## src/rtl/can_wb_master_arb.sv

```systemverilog
// Round-robin arbiter and single-access Wishbone master that shares the CAN
// controller's register port among NREQ requesters, with a per-access ack timeout.
module can_wb_master_arb #(
    parameter int NREQ    = 2,
    parameter int AW      = 8,
    parameter int DW      = 8,
    parameter int TIMEOUT = 1000
) (
    input  logic               wb_clk_i,
    input  logic               wb_rst_i,
    input  logic [NREQ-1:0]    req_i,
    input  logic [NREQ-1:0]    we_i,
    input  logic [NREQ*AW-1:0] adr_i,
    input  logic [NREQ*DW-1:0] dat_i,
    output logic [NREQ-1:0]    done_o,
    output logic [NREQ-1:0]    err_o,
    output logic [DW-1:0]      rdat_o,
    output logic               busy_o,
    output logic [2:0]         gnt_id_o,
    output logic               wb_cyc_o,
    output logic               wb_stb_o,
    output logic               wb_we_o,
    output logic [AW-1:0]      wb_adr_o,
    output logic [DW-1:0]      wb_dat_o,
    input  logic [DW-1:0]      wb_dat_i,
    input  logic               wb_ack_i
);

    localparam int CW = (TIMEOUT > 1) ? $clog2(TIMEOUT) : 1;
    localparam logic [CW-1:0] CNT_LAST = CW'(TIMEOUT - 1);
    localparam logic [2:0]    GNT_LAST = 3'(NREQ - 1);

    typedef enum logic [1:0] {
        ST_IDLE = 2'd0,
        ST_BUS  = 2'd1,
        ST_RESP = 2'd2
    } state_t;

    state_t          state_q, state_d;
    logic [2:0]      ptr_q, ptr_d;
    logic [2:0]      gnt_q, gnt_d;
    logic [CW-1:0]   cnt_q, cnt_d;
    logic [NREQ-1:0] done_q, done_d;
    logic [NREQ-1:0] err_q, err_d;
    logic [DW-1:0]   rdat_q, rdat_d;
    logic            busy_q, busy_d;
    logic            cyc_q, cyc_d;
    logic            we_q, we_d;
    logic [AW-1:0]   adr_q, adr_d;
    logic [DW-1:0]   dat_q, dat_d;

    logic [7:0]      req_pad_s;
    logic [7:0]      we_pad_s;
    logic            pick_valid_s;
    logic [2:0]      pick_idx_s;
    logic [NREQ-1:0] gnt_onehot_s;

    // Zero-padded copies let a 3-bit index select any requester for any NREQ.
    always_comb begin
        req_pad_s = 8'h00;
        we_pad_s  = 8'h00;
        req_pad_s[NREQ-1:0] = req_i;
        we_pad_s[NREQ-1:0]  = we_i;
    end

    always_comb begin
        pick_valid_s = 1'b0;
        pick_idx_s   = 3'd0;
        for (int i = 0; i < NREQ; i++) begin
            logic [3:0] idx;
            idx = {1'b0, ptr_q} + 4'(i);
            if (idx >= 4'(NREQ)) begin
                idx = idx - 4'(NREQ);
            end else begin
                idx = idx;
            end
            if (!pick_valid_s && req_pad_s[idx[2:0]]) begin
                pick_valid_s = 1'b1;
                pick_idx_s   = idx[2:0];
            end else begin
                pick_valid_s = pick_valid_s;
            end
        end
    end

    assign gnt_onehot_s = NREQ'(1'b1) << gnt_q;

    always_ff @(posedge wb_clk_i) begin
        if (wb_rst_i) begin
            state_q <= ST_IDLE;
        end else begin
            state_q <= state_d;
        end
    end

    always_comb begin
        state_d = state_q;
        case (state_q)
            ST_IDLE: begin
                if (pick_valid_s) begin
                    state_d = ST_BUS;
                end else begin
                    state_d = ST_IDLE;
                end
            end
            ST_BUS: begin
                if (wb_ack_i || (cnt_q == CNT_LAST)) begin
                    state_d = ST_RESP;
                end else begin
                    state_d = ST_BUS;
                end
            end
            ST_RESP: state_d = ST_IDLE;
            default: state_d = ST_IDLE;
        endcase
    end

    // Completion pulses are computed on the BUS exit edge so they land in RESP.
    always_comb begin
        ptr_d  = ptr_q;
        gnt_d  = gnt_q;
        cnt_d  = cnt_q;
        done_d = '0;
        err_d  = '0;
        rdat_d = rdat_q;
        busy_d = busy_q;
        cyc_d  = cyc_q;
        we_d   = we_q;
        adr_d  = adr_q;
        dat_d  = dat_q;
        case (state_q)
            ST_IDLE: begin
                if (pick_valid_s) begin
                    gnt_d  = pick_idx_s;
                    we_d   = we_pad_s[pick_idx_s];
                    adr_d  = adr_i[int'(pick_idx_s)*AW +: AW];
                    dat_d  = dat_i[int'(pick_idx_s)*DW +: DW];
                    cyc_d  = 1'b1;
                    cnt_d  = '0;
                    busy_d = 1'b1;
                end else begin
                    busy_d = 1'b0;
                end
            end
            ST_BUS: begin
                if (wb_ack_i) begin
                    if (!we_q) begin
                        rdat_d = wb_dat_i;
                    end else begin
                        rdat_d = rdat_q;
                    end
                    cyc_d  = 1'b0;
                    we_d   = 1'b0;
                    done_d = gnt_onehot_s;
                end else if (cnt_q == CNT_LAST) begin
                    cyc_d  = 1'b0;
                    we_d   = 1'b0;
                    done_d = gnt_onehot_s;
                    err_d  = gnt_onehot_s;
                end else begin
                    cnt_d = cnt_q + CW'(1);
                end
            end
            ST_RESP: begin
                busy_d = 1'b0;
                if (gnt_q >= GNT_LAST) begin
                    ptr_d = 3'd0;
                end else begin
                    ptr_d = gnt_q + 3'd1;
                end
            end
            default: begin
                busy_d = 1'b0;
                cyc_d  = 1'b0;
                we_d   = 1'b0;
            end
        endcase
    end

    always_ff @(posedge wb_clk_i) begin
        if (wb_rst_i) begin
            ptr_q  <= 3'd0;
            gnt_q  <= 3'd0;
            cnt_q  <= '0;
            done_q <= '0;
            err_q  <= '0;
            rdat_q <= '0;
            busy_q <= 1'b0;
            cyc_q  <= 1'b0;
            we_q   <= 1'b0;
            adr_q  <= '0;
            dat_q  <= '0;
        end else begin
            ptr_q  <= ptr_d;
            gnt_q  <= gnt_d;
            cnt_q  <= cnt_d;
            done_q <= done_d;
            err_q  <= err_d;
            rdat_q <= rdat_d;
            busy_q <= busy_d;
            cyc_q  <= cyc_d;
            we_q   <= we_d;
            adr_q  <= adr_d;
            dat_q  <= dat_d;
        end
    end

    assign done_o   = done_q;
    assign err_o    = err_q;
    assign rdat_o   = rdat_q;
    assign busy_o   = busy_q;
    assign gnt_id_o = gnt_q;
    assign wb_cyc_o = cyc_q;
    assign wb_stb_o = cyc_q;
    assign wb_we_o  = we_q;
    assign wb_adr_o = adr_q;
    assign wb_dat_o = dat_q;

endmodule
```

## config.mk

```make
export PLATFORM = ihp-sg13g2
export DESIGN_NAME = can_wb_master_arb
export DESIGN_NICKNAME = d
export VERILOG_FILES = /design/src/rtl/can_wb_master_arb.sv
export SDC_FILE = /design/constraint.sdc
export NUM_CORES = 1
export LEC_CHECK = 0
export BUFFER_PORTS_ARGS = -buffer_cell sg13g2_buf_2
export CORE_ASPECT_RATIO = 0.75
export CORE_MARGIN = 20
export CORE_UTILIZATION = 55
export DETAILED_ROUTE_END_ITERATION = 10
export PLACE_DENSITY = 0.87
export RECOVER_POWER = 50
export SYNTH_ARGS = -nofsm -noshare
export SYNTH_HDL_FRONTEND = slang
export SYNTH_SLANG_ARGS = --single-unit
```

## constraint.sdc

```tcl
create_clock -name wb_clk_i -period 2 [get_ports wb_clk_i]
set_input_delay 0.4 -clock wb_clk_i [delete_from_list [all_inputs] [get_ports wb_clk_i]]
set_output_delay 0.4 -clock wb_clk_i [all_outputs]
set_load 0.1 [all_outputs]
```

Word-level counts from Yosys, hierarchy flattened
Cells that the tools add are included.

Equal/unequal tests: 7. Mux-type cells: 30. Multipliers: 0. Div/mod/pow operators: 0. Bitwise logic cells: 3. Order comparisons: 6. Shift operators: 3. Add/subtract/negate cells: 5. Reductions and logical operators: 11.

Operators by type and width (count): $shiftx A16 B7 Y8 (2); $mux W10 (3); $pmux W10 S2 (1); $mux W3 (5); $lt A3 B4 Y1 const B (3); $mux W1 (11); $add A10 B1 Y10 const B (1); $eq A10 B10 Y1 const B (1); $bmux W1 S3 (3); $mux W2 (3); $ne A2 B2 Y1 const B (3); $pmux W1 S3 (2); $reduce_and A3 Y1 (2); $sub A3 B2 Y3 const B (2); $add A3 B1 Y4 const B (1); $ge A4 B2 Y1 const B (1); $pmux W2 S2 (1); $reduce_and A4 Y1 (1); $add A3 B1 Y3 const B (1); $ge A3 B1 Y1 const B (1); $ge A3 B2 Y1 const B (1); $ne A3 B3 Y1 const B (1); $not A1 Y1 (3); $reduce_or A3 Y1 (1); 11 further kinds (11).

Register bits: 49. Word-level logic and storage cells: 77. Output and inout port bits: 35. Input bits: 47. Memories: 0. Latch bits: 0. Bits in writable memories: 0. ROM bits: 0.

Longest topological paths before layout
Gate-level depths: netlist of the first run.

Depth after elaboration: 12. Mapped depth: 7. Mapped depth without buffers: 5.

Least setup slack after synthesis of the first run
OpenSTA, ideal clock, no wires.

Kind: reg2out. Start: register cyc_q, in the netlist wb_cyc_o. End: output port wb_stb_o. Path slack: 0.720 ns. Required time: 1.600 ns. Arrival time: 0.880 ns. Stages on the path, launching flop included: 2. Cell sequence: dfrbpq_1 -> buf_1.

RTL lines: start: declaration (RTL line 47) `logic cyc_q, cyc_d;`; start signal: assignment (RTL line 201) `cyc_q <= cyc_d;`; end: declaration (RTL line 21) `output logic wb_stb_o,`.

No word-level cell between the ends.

Worst setup path in the final report of the first run
Start: register cnt_q[5]. End: register cnt_q[6].

Longest elaborated chain between the ends: 4.

Ends and longest elaborated chain: start: declaration (RTL line 42) `logic [CW-1:0] cnt_q, cnt_d;`; start signal: assignment (RTL line 196) `cnt_q <= cnt_d;`; $add A10 B1 Y10 (RTL line 161) `cnt_d = cnt_q + CW'(1);`; $mux W10 (RTL line 155) `end else if (cnt_q == CNT_LAST) begin`; $mux W10 (RTL line 146) `if (wb_ack_i) begin`; $pmux W10 S2 (RTL line 131) `case (state_q)`.

Parallel ways exist; a longest one is shown, timed or not. The select of a mux whose other input is x is not followed. A chain may end at the register's enable or synchronous reset.

==> results.toml, run 1 <==
[die]
ios = 82
die_w_um = 139
core_mm2 = 0.00670
die_area_mm2 = 0.0158
rows = 18
die_h_um = 114
start_util = 0.601
tap_cells = 0

[detailed_routing]
drc_errors = 0
antenna_left = 0
metal3WireLength_um = 3790
wirelength_um = 8760
wire_per_inst_um = 23.5
wl_metal4_um = 210
firstDrtPassIters = 4
num_vias = 1983
metal2_length_um = 4760
detail_route.vias_per_cell = 5.32
drt-initial-drc-count = 80

[place]
routabilityCongestion = 0.587
io_buffers = 79
hpwlAfterDp_um = 7410
placed_cells = 361

[global_routing]
grt_pass1_vias = 2082
grt.overflow.total = 0
grtUsageTotal = 0.0794
grt_max_degree = 9
grt_pass1_wl_um = 13500
antenna_found_initial = 0

[cts]
clock-sinks = 45
ctsRootBufferMaster = "buf_4"
cts_buffer_depth = 2
post-cts-setup-buffer-count = 0
cts_resized = 0
cts_hold_buf = 0
numCtsBuffers = 9
cts_tree = "built"
clk_pin_slew_worst_paths_ps = 40
htreeDepth = 3
clk_latency_ps = 220

[cells_and_area]
syn2layout_area_growth_pct = 27.7
drive_gt1_frac = 0.147
instances_no_fill = 373
antenna_cells = 0
final_common_cell = "buf_2"
layout_common_cells = "buf_2, dfrbpq_1, tiehi, buf_1, nor2_1"
nets = 419

[setup_path]
startpoint = "cnt_q[5]"
startpoint_type = "flip-flop"
arrival_ps = 1570
r2r_start = "cnt_q[5]"
worstPathMaxFanout = 7
r2r_setup_slack_ps = 520
r2r-end = "cnt_q[6]"
crit_end = "cnt_q[6]"
reg2reg_depth = 5
endpoint_kind = "flip-flop"
worst_ep_required_time_ps = 2090
crit_type = "flip-flop to flip-flop"

[sta]
worstMarginPinSlew_ps = 492
finalSetupViolCount = 0
layout_min_cycle_time_ps = 1480
hold_viol_final = 0
fanout_violations = 0
drv_slew = 0
max_freq_mhz = 677
min_period_over_period = 0.739
rsz0062_at_grt = "false"
max_slew_margin = 0.804
finClkSkew_ps = 2.86
fin_setup_tns_ps = 0

[logic_synthesis]
synth_warnings = 1
synth_top_area_frac = 0.548
post_synth.cell_area_avg_um2 = 16.8
yosysSeqAreaShare = 0.548
ys.flop_type = "dfrbpq_1"
yosysTopAreaCell = "dfrbpq_1"
syn_area_mm2 = 0.00403
synthCells = 239
synth_area_leaders = "dfrbpq_1, mux2_1, nor2_1"
ys_types = 28
synth-seq-cells = 45

[hold_path]
worst_hold_path_type = "flip-flop to flip-flop"

[outcome]
status = "complete, no violations"

[power_and_ir_drop]
p_per_area_mw_per_mm2 = 398
leakagePower_nw = 118
worst_ir_drop_vdd_mv = 3.56

[run]
cap_violations = 0
## through the flow
| stage | util | hold WS (ps) | setup WS (ps) | power [mW] | cell area [um2] |
|---|---|---|---|---|---|
| global route | 0.768 | 318 | 399 | 2.11 | 5140 |
| finish | 0.768 | 300 | 522 | 2.05 | 5140 |
| floorplan | - | 265 | 720 | 1.61 | 4350 |
| CTS | 0.777 | 304 | 515 | 2.07 | 5200 |
| detailed placement | 0.755 | 291 | 520 | 1.72 | 5050 |
| global placement | 0.755 | 279 | 562 | 1.71 | 5050 |
## worst min path at each step
stage	startpoint	endpoint	depth (start not counted)
after global routing	cnt_q[8]	cnt_q[8]	2
after floorplan	cnt_q[8]	cnt_q[8]	2
after detailed placement	cnt_q[8]	cnt_q[8]	2
after CTS	cnt_q[8]	cnt_q[8]	2
final	rdat_o[4]	rdat_o[4]	2
after global placement	cnt_q[8]	cnt_q[8]	2
## kinds of logic after synthesis
family / share of synthesized area
mux: 0.0766
xor+xnor: 0.0108
compound gates: 0.0888
simple gates: 0.238
other cells: 0.00361
flops: 0.548
buf+inv: 0.0352
## area by class of cell
type | count | area, um2
flip-flops and latches | 45 | 2200
multi-input cells | 171 | 1670
fillers | 322 | 1550
repair buffers | 91 | 744
tie cells | 47 | 341
clock buffers | 9 | 131
inverters | 7 | 38.1
clock inverters | 3 | 16.3
## sequential cells by signal, indices dropped and copies added, names as in the netlist
signal / flops
gnt_id_o: 1
wb_dat_o: 8
done_o: 2
state_q: 2
busy_o: 1
rdat_o: 8
cnt_q: 10
ptr_q: 1
wb_cyc_o: 1
wb_adr_o: 8
wb_we_o: 1
err_o: 2
## power breakdown
part / internal, mW / switching, mW / total (mW)
Combinational: 0.0939 / 0.296 / 0.390
Sequential: 1.28 / 0.0217 / 1.30
Clock: 0.170 / 0.183 / 0.352
## cell usage after synthesis, types with 2 or more instances
cell / n
dfrbpq_1: 45
nor2_1: 41
nand2_1: 24
a21oi_1: 22
nor3_1: 20
mux2_1: 17
buf_1: 13
nand2b_1: 8
o21ai_1: 8
inv_1: 7
and2_1: 4
a21o_1: 3
a22oi_1: 3
nand3_1: 3
and4_1: 2
nand3b_1: 2
nand4_1: 2
nor2b_1: 2
nor4_1: 2
or4_1: 2
xor2_1: 2
## layer usage
layer	up-vias	global-route usage	share of wire
Metal5	-	0	0
Metal4	0	0.00154	0.024
Metal3	43	0.121	0.43
Metal2	879	0.209	0.54
Metal1	1061	-	-
## worst max-delay path, cell delays in order, from the launching register on
cell and delay, ps:
dfrbpq_1 250, nand4_1 200, or4_1 280, a221oi_1 410, a21oi_1 110, o21ai_1 110
Note: power is estimated with default switching activity, not from simulation.
==> inputs of run 2 (changes only) <==
--- a/config.mk
+++ b/config.mk
@@ -8,9 +8,9 @@
 export BUFFER_PORTS_ARGS = -buffer_cell sg13g2_buf_2
 export CORE_ASPECT_RATIO = 0.75
 export CORE_MARGIN = 20
-export CORE_UTILIZATION = 55
+export CORE_UTILIZATION = 51
 export DETAILED_ROUTE_END_ITERATION = 10
-export PLACE_DENSITY = 0.87
+export PLACE_DENSITY = 0.82
 export RECOVER_POWER = 50
 export SYNTH_ARGS = -nofsm -noshare
 export SYNTH_HDL_FRONTEND = slang
==> constraint.sdc (replaced) <==
create_clock -name wb_clk_i -period 1.5 [get_ports wb_clk_i]
set_input_delay 0.3 -clock wb_clk_i [delete_from_list [all_inputs] [get_ports wb_clk_i]]
set_output_delay 0.3 -clock wb_clk_i [all_outputs]
set_load 0.1 [all_outputs]
==> run 2 against run 1 <==
Sequential power up 34%. Die area up 5.3%. Clock skew is essentially flat. Register-to-register slack lost 370 ps. Highest routed layer unchanged. Setup slack lost 370 ps. Largest cell class unchanged. Critical path depth increased by 1. Clock power increased by 38%. Total power up 34%.
==> results.toml, run 2 (synthesis gave the netlist of run 1 again) <==
[outcome]
status = "complete, no violations"

[hold_path]
worst_hold_path_type = "input port to flip-flop"
hold_depth = 2
min_from = "wb_rst_i"
hold_end = "err_o[0]"

[setup_path]
startpoint_type = "flip-flop"
crit_path_top_delay_cell = "or4_1"
arrival_ps = 1450
critical_path_buf_inv_count = 1
r2r_setup_slack_ps = 150
worstPathMaxFanout = 7
startpoint = "cnt_q[5]"
endpoint_kind = "flip-flop"
r2r_start = "cnt_q[5]"
crit_type = "flip-flop to flip-flop"
cpMostUsedCell = "a21oi_1"
slowest_delay_ps = 280
reg2reg_depth = 6
r2r-end = "cnt_q[5]"
worst_ep_required_time_ps = 1600
cp_top_family = "simple AND/OR/NAND/NOR gates"
worstPathCellList = "nand4_1 > or4_1 > a221oi_1 > buf_1 > a21oi_1 > a21oi_1"

[cts]
htreeDepth = 3
cts_hold_buf = 0
clock-sinks = 45
cts_buffer_depth = 2
post-cts-setup-buffer-count = 0
ctsRootBufferMaster = "buf_4"
clk_latency_ps = 230
clk_pin_slew_worst_paths_ps = 40
numCtsBuffers = 9
cts_tree = "built"
cts_resized = 0

[power_and_ir_drop]
netSwitchingPower_mw = 0.680
intPower_mw = 2.06
leakagePower_nw = 157
total_power_mw = 2.74
sequentialPowerShare = 0.633
clkPwrFrac = 0.177
comb_power_share = 0.190
netSwitchingFraction = 0.248
worst_ir_drop_vdd_mv = 5.52
p_per_area_mw_per_mm2 = 531

[detailed_routing]
num_vias = 1951
wl_metal4_um = 103
antenna_left = 0
wirelength_um = 8330
metal2_length_um = 4090
drc_errors = 0
detail_route.vias_per_cell = 5.19
firstDrtPassIters = 4
drt-initial-drc-count = 81
wire_per_inst_um = 22.2
metal3WireLength_um = 4140

[sta]
rsz0062_at_grt = "false"
finClkSkew_ps = 3.04
fin_setup_tns_ps = 0
fanout_violations = 0
layout_min_cycle_time_ps = 1350
max_freq_mhz = 741
finalSetupViolCount = 0
hold_ws_ps = 228
drv_slew = 0
max_slew_margin = 0.825
worstMarginPinSlew_ps = 438
hold_viol_final = 0
min_period_over_period = 0.900

[die]
die_w_um = 143
tap_cells = 0
start_util = 0.548
die_area_mm2 = 0.0167
rows = 19
die_h_um = 117
ios = 82
core_mm2 = 0.00734

[place]
placed_cells = 364
routabilityCongestion = 0.577
io_buffers = 79
hpwlAfterDp_um = 6970

[cells_and_area]
syn2layout_area_growth_pct = 28.3
largest_register_ffs = 10
instances_no_fill = 376
antenna_cells = 0
drive_gt1_frac = 0.149
regMostFlops = "cnt_q"
layout_common_cells = "buf_2, buf_1, dfrbpq_1, tiehi, nor2_1"
multi_input_area_mm2 = 0.00167
nets = 422
seq_area_mm2 = 0.00220
nFillCells = 373

[global_routing]
grt_pass1_vias = 2089
antenna_found_initial = 0
grt_pass1_wl_um = 13100
grt.overflow.total = 0
grt_max_degree = 9
grtUsageTotal = 0.0714

[run]
cap_violations = 0
[run 2: changes by cell type in the layout (fill, tap and decap cells not counted), sizes merged]
cell	delta
buf	+3
[run 2: cell type report]
cell class | instances | area share
clock inverters | 3 | 0.00316
clock buffers | 9 | 0.0253
multi-input cells | 171 | 0.323
flip-flops and latches | 45 | 0.427
repair buffers | 94 | 0.149
tie cells | 47 | 0.0661
inverters | 7 | 0.00738
[run 2: power groups by stage]
stage	sequential, mW	combinational (mW)	clock, mW
floorplan	1.98	0.174	0
global placement	1.75	0.531	0
detailed placement	1.76	0.537	0
CTS	1.74	0.539	0.500
global route	1.74	0.558	0.552
finish	1.74	0.520	0.486
[run 2: metrics by stage]
step	cell area [um2]	worst slack, ps	utilization
finish	5160	150	0.703
floorplan	4350	320	-
detailed placement	5090	188	0.693
CTS	5240	172	0.713
global placement	5090	240	0.693
global route	5160	45.1	0.703
[run 2: worst max-delay path by stage]
stage / to / slack [ps] / cells after the start
6_report: cnt_q[5] / 150 / 6
5_1_grt: cnt_q[5] / 50 / 6
3_3_place_gp: cnt_q[6] / 240 / 6
3_5_place_dp: cnt_q[5] / 190 / 6
4_1_cts: cnt_q[5] / 170 / 6
2_1_floorplan: wb_stb_o / 320 / 1
[run 2: layer usage]
layer   global-route usage  vias to the layer above  share of wire
Metal5                   0                        -              0
Metal4                   0                        0          0.012
Metal3               0.124                       17           0.50
Metal1                   -                     1073              -
Metal2               0.165                      861           0.49
